`config.mk`:
```
export PLATFORM = asap7
export DESIGN_NAME = riscv_pmp_arbiter
export DESIGN_NICKNAME = d
export VERILOG_FILES = /design/src/rtl/riscv_pmp_arbiter_pkg.sv /design/src/rtl/riscv_pmp_arb_sel.sv /design/src/rtl/riscv_pmp_arbiter.sv
export SDC_FILE = /design/constraint.sdc
export NUM_CORES = 1
export LEC_CHECK = 0
export ABC_AREA = 1
export BUFFER_PORTS_ARGS = -buffer_cell BUFx4_ASAP7_75t_R
export CORE_MARGIN = 1
export CORE_UTILIZATION = 40
export CORNER = WC
export CTS_CLUSTER_DIAMETER = 30
export DETAILED_ROUTE_END_ITERATION = 10
export PLACE_DENSITY = 0.79
export SYNTH_ARGS = -nofsm -noshare
export SYNTH_HDL_FRONTEND = slang
export SYNTH_SLANG_ARGS = --single-unit
export TNS_END_PERCENT = 20
```
`constraint.sdc`:
```
# times in ps, capacitances in fF
create_clock -name clk_i -period 400 [get_ports clk_i]
set_clock_uncertainty 15 [all_clocks]
set_input_delay 20 -clock clk_i [delete_from_list [all_inputs] [get_ports clk_i]]
set_output_delay 20 -clock clk_i [all_outputs]
set_load 10 [all_outputs]
```
`src/rtl/riscv_pmp_arbiter_pkg.sv`:
```
// rtl/riscv_pmp_arbiter_pkg.sv - shared types for the PMP checker arbiter
package riscv_pmp_arbiter_pkg;

    // Bus transfer size encoding seen by the PMP checker
    typedef enum logic [2:0] {
        BYTE  = 3'b000,
        HWORD = 3'b001,
        WORD  = 3'b010,
        DWORD = 3'b011,
        QWORD = 3'b100
    } biu_size_t;

    // Which requester a pipelined check belongs to
    typedef enum logic {
        PMP_SRC_IF = 1'b0,
        PMP_SRC_DM = 1'b1
    } pmp_src_t;

endpackage

```
`src/rtl/riscv_pmp_arb_sel.sv`:
```
// rtl/riscv_pmp_arb_sel.sv - IF/DM winner selection; PMP_ARB_RR_EN selects round-robin
module riscv_pmp_arb_sel
    import riscv_pmp_arbiter_pkg::*;
#(
    parameter int STARVE_MAX = 4
) (
    input  logic clk_i,
    input  logic rst_i,
    input  logic if_req_i,
    input  logic dm_req_i,
    input  logic blk_i,
    output logic if_gnt_o,
    output logic dm_gnt_o
);

`ifdef PMP_ARB_RR_EN
    pmp_src_t last_q, last_d;
    logic     if_win;

    // On contention the requester that did not win last time is granted
    always_comb begin
        if_win   = if_req_i & (~dm_req_i | (last_q == PMP_SRC_DM));
        if_gnt_o = ~blk_i & if_win;
        dm_gnt_o = ~blk_i & dm_req_i & ~if_win;
        last_d   = last_q;
        if (if_gnt_o)      last_d = PMP_SRC_IF;
        else if (dm_gnt_o) last_d = PMP_SRC_DM;
    end

    // Last-winner pointer starts at DM so IF takes the first contention
    always_ff @(posedge clk_i) begin
        if (rst_i) last_q <= PMP_SRC_DM;
        else       last_q <= last_d;
    end
`else
    localparam int              CNT_W   = $clog2(STARVE_MAX + 1);
    localparam logic [CNT_W-1:0] CNT_MAX = CNT_W'(STARVE_MAX);

    logic [CNT_W-1:0] cnt_q, cnt_d;
    logic             if_win;

    // DM has priority unless IF has lost STARVE_MAX arbitrations in a row
    always_comb begin
        if_win   = if_req_i & (~dm_req_i | (cnt_q == CNT_MAX));
        if_gnt_o = ~blk_i & if_win;
        dm_gnt_o = ~blk_i & dm_req_i & ~if_win;
        cnt_d    = cnt_q;
        if (if_gnt_o)                                   cnt_d = '0;
        else if (if_req_i && !blk_i && cnt_q != CNT_MAX) cnt_d = cnt_q + 1'b1;
    end

    // Starvation counter; blocked cycles leave it untouched
    always_ff @(posedge clk_i) begin
        if (rst_i) cnt_q <= '0;
        else       cnt_q <= cnt_d;
    end
`endif

endmodule

```
`src/rtl/riscv_pmp_arbiter.sv`:
```
// rtl/riscv_pmp_arbiter.sv - shares one PMP checker between IF and DM (option: PMP_ARB_RR_EN)
module riscv_pmp_arbiter
    import riscv_pmp_arbiter_pkg::*;
#(
    parameter int XLEN       = 32,
    parameter int PLEN       = (XLEN == 32) ? 34 : 56,
    parameter int STARVE_MAX = 4
) (
    input  logic            clk_i,
    input  logic            rst_i,
    input  logic            if_req_i,
    input  logic [PLEN-1:0] if_adr_i,
    input  biu_size_t       if_size_i,
    output logic            if_gnt_o,
    output logic            if_rsp_vld_o,
    output logic            if_exception_o,
    input  logic            dm_req_i,
    input  logic [PLEN-1:0] dm_adr_i,
    input  biu_size_t       dm_size_i,
    input  logic            dm_we_i,
    output logic            dm_gnt_o,
    output logic            dm_rsp_vld_o,
    output logic            dm_exception_o,
    input  logic            flush_i,
    input  logic            pmp_upd_i,
    output logic            chk_req_o,
    output logic            chk_instruction_o,
    output logic [PLEN-1:0] chk_adr_o,
    output biu_size_t       chk_size_o,
    output logic            chk_we_o,
    input  logic            chk_exception_i
);

    logic            upd_q;
    logic            blk;
    logic            chk_req_q,  chk_req_d;
    pmp_src_t        chk_src_q,  chk_src_d;
    logic [PLEN-1:0] chk_adr_q,  chk_adr_d;
    biu_size_t       chk_size_q, chk_size_d;
    logic            chk_we_q,   chk_we_d;
    logic            rsp_vld_q,  rsp_vld_d;
    pmp_src_t        rsp_src_q,  rsp_src_d;
    logic            rsp_exc_q,  rsp_exc_d;

    // CSR writes block grants this cycle and the next so the checker sees settled state
    assign blk = rst_i | flush_i | pmp_upd_i | upd_q;

    riscv_pmp_arb_sel #(
        .STARVE_MAX (STARVE_MAX)
    ) u_sel (
        .clk_i    (clk_i),
        .rst_i    (rst_i),
        .if_req_i (if_req_i),
        .dm_req_i (dm_req_i),
        .blk_i    (blk),
        .if_gnt_o (if_gnt_o),
        .dm_gnt_o (dm_gnt_o)
    );

    // Capture the winner for the checker; response is killed by a flush in its check cycle
    always_comb begin
        chk_req_d  = if_gnt_o | dm_gnt_o;
        chk_src_d  = chk_src_q;
        chk_adr_d  = chk_adr_q;
        chk_size_d = chk_size_q;
        chk_we_d   = chk_we_q;
        if (if_gnt_o) begin
            chk_src_d  = PMP_SRC_IF;
            chk_adr_d  = if_adr_i;
            chk_size_d = if_size_i;
            chk_we_d   = 1'b0;
        end else if (dm_gnt_o) begin
            chk_src_d  = PMP_SRC_DM;
            chk_adr_d  = dm_adr_i;
            chk_size_d = dm_size_i;
            chk_we_d   = dm_we_i;
        end
        rsp_vld_d = chk_req_q & ~flush_i;
        rsp_src_d = chk_src_q;
        rsp_exc_d = chk_req_q & chk_exception_i;
    end

    // Pipeline registers; source resets to DM so chk_instruction_o reads 0
    always_ff @(posedge clk_i) begin
        if (rst_i) begin
            upd_q      <= 1'b0;
            chk_req_q  <= 1'b0;
            chk_src_q  <= PMP_SRC_DM;
            chk_adr_q  <= '0;
            chk_size_q <= BYTE;
            chk_we_q   <= 1'b0;
            rsp_vld_q  <= 1'b0;
            rsp_src_q  <= PMP_SRC_DM;
            rsp_exc_q  <= 1'b0;
        end else begin
            upd_q      <= pmp_upd_i;
            chk_req_q  <= chk_req_d;
            chk_src_q  <= chk_src_d;
            chk_adr_q  <= chk_adr_d;
            chk_size_q <= chk_size_d;
            chk_we_q   <= chk_we_d;
            rsp_vld_q  <= rsp_vld_d;
            rsp_src_q  <= rsp_src_d;
            rsp_exc_q  <= rsp_exc_d;
        end
    end

    assign chk_req_o         = chk_req_q;
    assign chk_instruction_o = (chk_src_q == PMP_SRC_IF);
    assign chk_adr_o         = chk_adr_q;
    assign chk_size_o        = chk_size_q;
    assign chk_we_o          = chk_we_q;

    assign if_rsp_vld_o   = rsp_vld_q & (rsp_src_q == PMP_SRC_IF);
    assign if_exception_o = if_rsp_vld_o & rsp_exc_q;
    assign dm_rsp_vld_o   = rsp_vld_q & (rsp_src_q == PMP_SRC_DM);
    assign dm_exception_o = dm_rsp_vld_o & rsp_exc_q;

endmodule
```
Word-level counts from Yosys, hierarchy flattened
Cells that the tools add are included.

Logic and storage cells: 45. Flip-flop bits (word level): 47. Bits of input ports: 82.

Reductions and logical operators: 5. Muxes and demuxes: 6. Add/sub/neg operators: 1. Bitwise gates (word level): 21. Equality and inequality tests: 2.

Operators by type and width (number): 34-bit two-way mux (2); 1-bit bitwise AND (10); 3-bit two-way mux (2); 1-bit inverter (6); 1-bit OR (5); 3-bit by 1-bit adder with 3-bit output (second input constant) (1); 3-bit equality test (second input constant) (1); 3-bit inequality test (second input constant) (1); 1-bit logical AND (2); 1-bit two-way mux (2); 2-bit nonzero test (1); 2-bit OR reduction (1); 1-bit logical NOT (1).

Logic depth before layout (Yosys ltp)
Gate-level depths: netlist of the first run.

Word-level depth: 8. Depth in mapped cells: 9. Gate-level depth less buffers: 7.

Cells and area by module
From an unflattened synthesis of the first run, not the netlist that was laid out.

Cell total of the unflattened synthesis: 299. Area, all modules: 37.048 sq um.

Modules (own cells, without submodules): riscv_pmp_arbiter (instances 1, area an instance 33.592 sq um, cells each 269, sequential area each 12.830 sq um); riscv_pmp_arb_sel (instances 1, area an instance 3.455 sq um, cells each 30, sequential area each 0.875 sq um).

Worst setup path after synthesis of the first run
Ideal clock, no wire load.

Path kind: reg2reg. From: reg u_sel.cnt_q[0]. To: reg chk_src_q. Period minus slack after synthesis: 412.5 ps. Arrival: 368.1 ps. Data required time: 355.6 ps. Slack: -12.5 ps. Stages on the path, launching flop included: 7. Buffers on the path: 0. Path through: DFFHQNx1 NAND2x2 NOR2x1 NAND2x1 NAND2x1 INVx1 AO21x1.

Cells in the longest elaborated chain, start to end: 6.

Ends and longest elaborated chain: from (decl) (RTL line riscv_pmp_arb_sel.sv:39) `logic [CNT_W-1:0] cnt_q, cnt_d;`; from (signal assigned) (RTL line riscv_pmp_arb_sel.sv:55) `else cnt_q <= cnt_d;`; 3-bit equality test (RTL line riscv_pmp_arb_sel.sv:44) `if_win = if_req_i & (~dm_req_i | (cnt_q == CNT_MAX));`; 1-bit OR (RTL line riscv_pmp_arb_sel.sv:44); 1-bit bitwise AND (RTL line riscv_pmp_arb_sel.sv:44); 1-bit inverter (RTL line riscv_pmp_arb_sel.sv:46) `dm_gnt_o = ~blk_i & dm_req_i & ~if_win;`; 1-bit bitwise AND (RTL line riscv_pmp_arb_sel.sv:46); net dm_gnt_o (RTL line riscv_pmp_arbiter.sv:21) `output logic dm_gnt_o,`; 2-bit nonzero test (no line); to (signal assigned) (RTL line riscv_pmp_arbiter.sv:98) `chk_src_q <= chk_src_d;`; to (decl) (RTL line riscv_pmp_arbiter.sv:37) `pmp_src_t chk_src_q, chk_src_d;`.

The timed path passes the listed nets, and every way through them passes these cells. A chain may end at the register's enable or synchronous reset.

Final worst setup path of the first run
From: reg u_sel.cnt_q[0]. To: out if_gnt_o.

Cells in the longest elaborated chain, start to end: 4.

Ends and longest elaborated chain: 3-bit equality test (RTL line riscv_pmp_arb_sel.sv:44); 1-bit OR (RTL line riscv_pmp_arb_sel.sv:44); 1-bit bitwise AND (RTL line riscv_pmp_arb_sel.sv:44); 1-bit bitwise AND (RTL line riscv_pmp_arb_sel.sv:45) `if_gnt_o = ~blk_i & if_win;`; to (decl) (RTL line riscv_pmp_arbiter.sv:14) `output logic if_gnt_o,`.

No other way between the ends.

==> flow_summary_export.csv, run 1 <==
group,metric,value,unit
worst_setup_path,critPathArrivalTime,359,ps
floorplanning,die_x,12.3,µm
yosys,synth.area.top_cells,"DFFHQNx1 (32%), OAI21x1 (21%), NAND3x1 (11%), NOR2x1 (9.0%), NAND3x2 (7.5%)",
cells_and_area,area_growth,64.4,%
place,io_buffers,127,
cells_and_area,regArea,13.7,µm²
floorplanning,num_io_pins,128,
worst_setup_path,reg2reg_slack,6,ps
cts,worstSkewPairLatency,84,ps
power_and_ir_drop,pwr-share-comb,0.361,
sta,max_freq,2540,MHz
cts,clkSinkCount,47,
detailed_routing,finalWirelength,1.16,mm
power_and_ir_drop,p_sw,83.8,µW
cells_and_area,layout-drive-gt1-share,0.577,
detailed_routing,ant_nets,0,
detailed_routing,vias_per_cell,5.67,
place,gp_congestion,0.529,
yosys,synth_top_cell_area_share,0.321,
cells_and_area,num-fill-cells,454,
sta,tightest_slew,241,ps
yosys,yosysWarnings,1,
power_and_ir_drop,p_per_area,3690,mW/mm²
job,cap_violations,0,
floorplanning,num_rows,37,
cells_and_area,multi_input_area,23.8,µm²
yosys,yosysTopAreaCell,"DFFHQNx1",
worst_setup_path,endpoint,"if_gnt_o",
cts,tritoncts,"done",
cells_and_area,finalInstanceArea,70.1,µm²
floorplanning,die_h,12.3,µm
floorplanning,die-area,152,µm²
sta,rsz0062_at_grt,"true",
power_and_ir_drop,swShare,0.324,
cells_and_area,post-route-util,0.684,
grt,grt-ovfl-total,0,
detailed_routing,first_pass_iters,3,
cts,cts.reportedPaths.clkPinSlew,69,ps
grt,grt_pass1_vias,3746,
place,dp_hpwl,719,µm
worst_setup_path,critPathLaunchType,"flop",
cells_and_area,nets,689,
floorplanning,core_area,102,µm²
yosys,synth_seq_area_share,0.321,
detailed_routing,via_count,3860,
yosys,synth_cell_types,22,
sta,post-route-min-period,394,ps
yosys,avgSynthCellArea,0.139,µm²
cells_and_area,mostFrequentLayoutCells,"BUFx2 (183), BUFx4 (125), OAI21x1 (77)",
power_and_ir_drop,p_seq_frac,0.451,
place,placed_area,56.1,µm²
sta,finalHoldViolCount,0,
cts,h-tree-depth,2,
grt,grt_max_degree,41,
detailed_routing,wl_per_cell,1.70,µm
grt,grt_pass1_wl,1.71,mm
detailed_routing,drc,0,
worst_setup_path,required,365,ps
run_status,outcome,"finished clean",
sta,tns,0,ps
cts,cts-root-buf,"BUFx2",
worst_setup_path,timing.rr.start,"u_sel.cnt_q[2]$_SDFFE_PP0P_",
cells_and_area,antenna_cells,0,
cts,ctsLongestPathBuffers,2,
yosys,syn-num-nets,388,
power_and_ir_drop,power_leakage,1000,nW
sta,finalSetupViolations,0,
sta,fin_crit_sh,0.985,
worst_setup_path,r2r_cells,7,
yosys,ys_ff_latch,47,
worst_setup_path,r2r_end,"chk_adr_o[23]$_SDFFE_PP0P_",
worst_setup_path,worst-path-max-fanout,3,
power_and_ir_drop,peakVddDrop,1.70,mV
sta,relSlewSlack,0.246,
power_and_ir_drop,p_clk_frac,0.188,
min_path,hold_path.class,"in2reg",
power_and_ir_drop,internal_power,173,µW
worst_setup_path,critPathLaunch,"u_sel.cnt_q[0]$_SDFFE_PP0P_",
worst_setup_path,crit_type,"reg2out",
yosys,synthCells,306,
worst_setup_path,end_kind,"output port",
cells_and_area,final_common_cell,"BUFx2",
cts,cts_buffers,5,
grt,grt.total_usage,0.0868,
detailed_routing,drtIter0Drc,61,
floorplanning,initial_core_util,0.416,
yosys,syn-cell-area,42.6,µm²
sta,slew_viol_final,0,
==> worst min path at each step <==
| stage | cells past startpoint | end | slack, ps | from |
|---|---|---|---|---|
| after floorplan | 1 | upd_q$_SDFF_PP0_ | 0.1 | rst_i |
| after global placement | 2 | upd_q$_SDFF_PP0_ | 39 | rst_i |
| after detailed placement | 2 | upd_q$_SDFF_PP0_ | 39 | rst_i |
| after CTS | 3 | chk_adr_o[17]$_SDFFE_PP0P_ | -47 | dm_adr_i[17] |
| after global routing | 5 | chk_adr_o[19]$_SDFFE_PP0P_ | 1 | dm_adr_i[19] |
| final | 5 | chk_adr_o[5]$_SDFFE_PP0P_ | 6 | if_adr_i[5] |
==> cell usage after synthesis <==
master,instances
AND2x2,4
AND3x1,3
AO21x1,3
AOI21x1,3
BUFx12f,6
BUFx2,7
BUFx5,1
BUFx6f,6
DFFHQNx1,47
INVx1,49
INVx2,2
NAND2x1,5
NAND2x2,2
NAND3x1,29
NAND3x2,11
NOR2x1,44
NOR2x2,2
NOR3x1,1
OAI21x1,77
OR3x1,2
XNOR2x2,1
XOR2x2,1
==> layout make-up <==
cell class | count | area share
multi-input combinational | 188 | 0.339
sequential | 47 | 0.196
clock inverter | 1 | 0.00104
timing repair buffer | 314 | 0.394
clock buffer | 6 | 0.00624
tap | 74 | 0.0308
inverter | 51 | 0.0331
==> registers in the layout, indices dropped and copies added, names as in the netlist <==
signal	count
chk_adr_o	34
chk_req_o	1
chk_size_o	3
chk_src_q	1
chk_we_o	1
rsp_exc_q	1
rsp_src_q	1
rsp_vld_q	1
u_sel.cnt_q	3
upd_q	1
==> power by group through the flow <==
stage | Clock [mW] | Sequential, mW | Combinational (mW)
2_1_floorplan | 0 | 0.122 | 0.0427
6_report | 0.0485 | 0.117 | 0.0932
3_5_place_dp | 0 | 0.121 | 0.0704
5_1_grt | 0.0520 | 0.117 | 0.0965
4_1_cts | 0.0487 | 0.117 | 0.0843
3_3_place_gp | 0 | 0.121 | 0.0701
==> kinds of logic after synthesis <==
group | count (synthesis) | share of synthesized area
buf+inv | 71 | 0.125
xor+xnor | 2 | 0.00752
compound gates | 83 | 0.225
flops | 47 | 0.321
simple gates | 103 | 0.321
==> stage by stage <==
step	power, mW	instances	setup slack [ps]	hold WS, ps
after floorplan	0.164	306	28.2	0.149
after global placement	0.191	499	36.6	39.0
after detailed placement	0.192	499	25.6	39.0
after CTS	0.250	617	0.521	-47.2
after global routing	0.265	681	-12.3	1.19
final	0.258	681	5.84	5.59
==> worst max-delay path: stages (launching register included) <==
cell,delay [ps]
DFFHQNx1,105
NAND2x2,38
OAI21x1,29
INVx2,21
NOR2x2,22
BUFx12f,30
BUFx12f,28
==> what timing repair did <==
| item | in CTS | in global routing |
|---|---|---|
| hold buffers | 104 | 59 |
| setup buffers | 7 | 5 |
| setup endpoints to repair | 2 | 33 |
| pin swaps | 5 | 5 |
| endpoints found under the hold margin | 42 | 31 |
| resized for setup | 11 | 6 |
==> layer usage <==
| metal | track usage | vias to the layer above | routed length (µm) |
|---|---|---|---|
| M5 | 0.0429 | 0 | 86 |
| M3 | 0.183 | 218 | 610 |
| M6 | 0 | 0 | 0 |
| M2 | 0.171 | 1992 | 363 |
| M1 | - | 1566 | - |
| M4 | 0.0275 | 84 | 97 |
| M7 | 0 | - | 0 |
Note: power is estimated with default switching activity, not from simulation.
==> run 2, diff against run 1 <==
- CORE_ASPECT_RATIO: not set -> 0.7
==> run 2 against run 1 <==
Final area shrank 0.87%. Wire length is 6.0% lower. Cell count fell by 2.6%. First-iteration DRC count decreased by 33%. Sequential power about the same.
==> flow_summary_export.csv, run 2 (synthesis gave the netlist of run 1 again) <==
group,metric,value,unit
cells_and_area,mostFrequentLayoutCells,"BUFx2 (168), BUFx4 (131), OAI21x1 (77)",
worst_setup_path,end_kind,"flop",
job,cap_violations,0,
cells_and_area,nets,683,
detailed_routing,finalWirelength,1.09,mm
floorplanning,die-area,153,µm²
place,pre_cts_slack,29.0,ps
cts,clkSinkCount,47,
sta,relSlewSlack,0.362,
worst_setup_path,worstPathCellList,"NAND2x2 -> OAI21x1 -> BUFx3 -> NAND3x1 -> BUFx3 -> NOR2x1 -> OAI21x1",
detailed_routing,ant_nets,0,
floorplanning,num_rows,31,
floorplanning,die_x,14.3,µm
detailed_routing,m2_length,402,µm
place,dp_hpwl,729,µm
floorplanning,num_io_pins,128,
sta,slew_viol_final,0,
run_status,outcome,"finished clean",
place,placed_area,56.2,µm²
grt,grt_pass1_wl,1.68,mm
detailed_routing,wl_m3,506,µm
cts,ctsLongestPathBuffers,2,
sta,tightest_slew,204,ps
sta,finalSetupViolations,0,
power_and_ir_drop,p_per_area,3930,mW/mm²
grt,grt_max_degree,41,
detailed_routing,first_pass_iters,4,
cts,cts.reportedPaths.clkPinSlew,41,ps
cells_and_area,multi_input_area,23.7,µm²
cells_and_area,antenna_cells,0,
power_and_ir_drop,power_leakage,1000,nW
grt,grt-ovfl-total,0,
sta,fin_ws,3.01,ps
worst_setup_path,critPathArrivalTime,442,ps
detailed_routing,vias_per_cell,5.84,
detailed_routing,drc,0,
cells_and_area,layout-drive-gt1-share,0.569,
sta,tns,0,ps
cells_and_area,largest_reg_flops,34,
detailed_routing,wl_m4,115,µm
cts,tritoncts,"done",
detailed_routing,wl_per_cell,1.64,µm
detailed_routing,via_count,3873,
cells_and_area,finalInstanceArea,69.5,µm²
min_path,whs_path_depth,4,
min_path,hold_path.class,"in2reg",
floorplanning,initial_core_util,0.414,
sta,max_freq,2520,MHz
sta,rsz0062_at_grt,"true",
cts,h-tree-depth,2,
detailed_routing,drtIter0Drc,41,
grt,grt_pass1_vias,3694,
sta,post-route-min-period,397,ps
cells_and_area,final_cells,663,
floorplanning,die_h,10.6,µm
worst_setup_path,crit_type,"reg2reg",
cells_and_area,num-fill-cells,464,
grt,grt.total_usage,0.0845,
worst_setup_path,required,445,ps
worst_setup_path,cpPeakStageDelay,98,ps
cts,cts_buffers,5,
cells_and_area,post-route-util,0.674,
floorplanning,core_area,103,µm²
power_and_ir_drop,finalPower,273,µW
cells_and_area,final_common_cell,"BUFx2",
place,io_buffers,127,
worst_setup_path,critPathLaunchType,"flop",
worst_setup_path,worst-path-max-fanout,17,
place,placed_cells_incl_taps,491,
sta,whs,7.66,ps
cells_and_area,regArea,13.7,µm²
cts,cts-root-buf,"BUFx4",
sta,finalHoldViolCount,0,
sta,fin_crit_sh,0.992,
worst_setup_path,slowest_stage,"DFFHQNx1",
place,gp_congestion,0.553,
worst_setup_path,r2r_cells,7,
cells_and_area,area_growth,63.0,%
power_and_ir_drop,peakVddDrop,1.46,mV
cts,worstSkewPairLatency,83,ps
run 2: changes by cell type in the layout (fill, tap and decap cells not counted):
cell and change:
NAND2x2 -2, BUFx2 -15, BUFx3 +2, NAND2x1 +2, BUFx10 -1, BUFx6f +3, BUFx4 +6, BUFx4f -1
INVx3 -1, BUFx5 +1
run 2: path summary, 6_finish.rpt:
| kind | slack (ps) | startpoint | endpoint |
|---|---|---|---|
| worst min-delay path | 8 | chk_exception_i | rsp_exc_q$_SDFF_PP0_ |
| worst max register to register | 3 | u_sel.cnt_q[0]$_SDFFE_PP0P_ | chk_adr_o[32]$_SDFFE_PP0P_ |
| worst max-delay path | 3 | u_sel.cnt_q[0]$_SDFFE_PP0P_ | chk_adr_o[32]$_SDFFE_PP0P_ |
| worst min register to register | 78 | chk_req_o$_SDFF_PP0_ | rsp_exc_q$_SDFF_PP0_ |
run 2: cell type report:
class / count / share of cell area
clock buffers: 7 / 0.0120
flip-flops and latches: 47 / 0.197
well taps: 62 / 0.0260
inverters: 51 / 0.0334
repair buffers: 308 / 0.391
multi-input cells: 188 / 0.341
run 2: repair_timing:
action	in CTS	in global routing
endpoints found under the hold margin	41	28
setup buffers	5	1
hold buffers	102	56
resized for setup	9	1
setup endpoints to repair	2	22
pin swaps	3	1
cloned	0	1
run 2: power by group:
part	switching, mW	internal (mW)	leakage (nW)
logic	0.0464	0.0452	861
clock network	0.0347	0.0295	14.4
registers	0.00136	0.115	124
run 2: worst max-delay path: cells and delay by family (launching register included):
family	cells	cell delay, ps
compound gates	2	48
buf+inv	2	110
flops	1	98
simple gates	3	100
run 2: layer usage:
| metal | vias to the layer above | part of all wire | global-route usage |
|---|---|---|---|
| M7 | - | 0 | 0 |
| M4 | 74 | 0.11 | 0.0375 |
| M5 | 2 | 0.059 | 0.0266 |
| M1 | 1553 | - | - |
| M2 | 2023 | 0.37 | 0.188 |
| M3 | 221 | 0.46 | 0.160 |
| M6 | 0 | 0 | 0 |
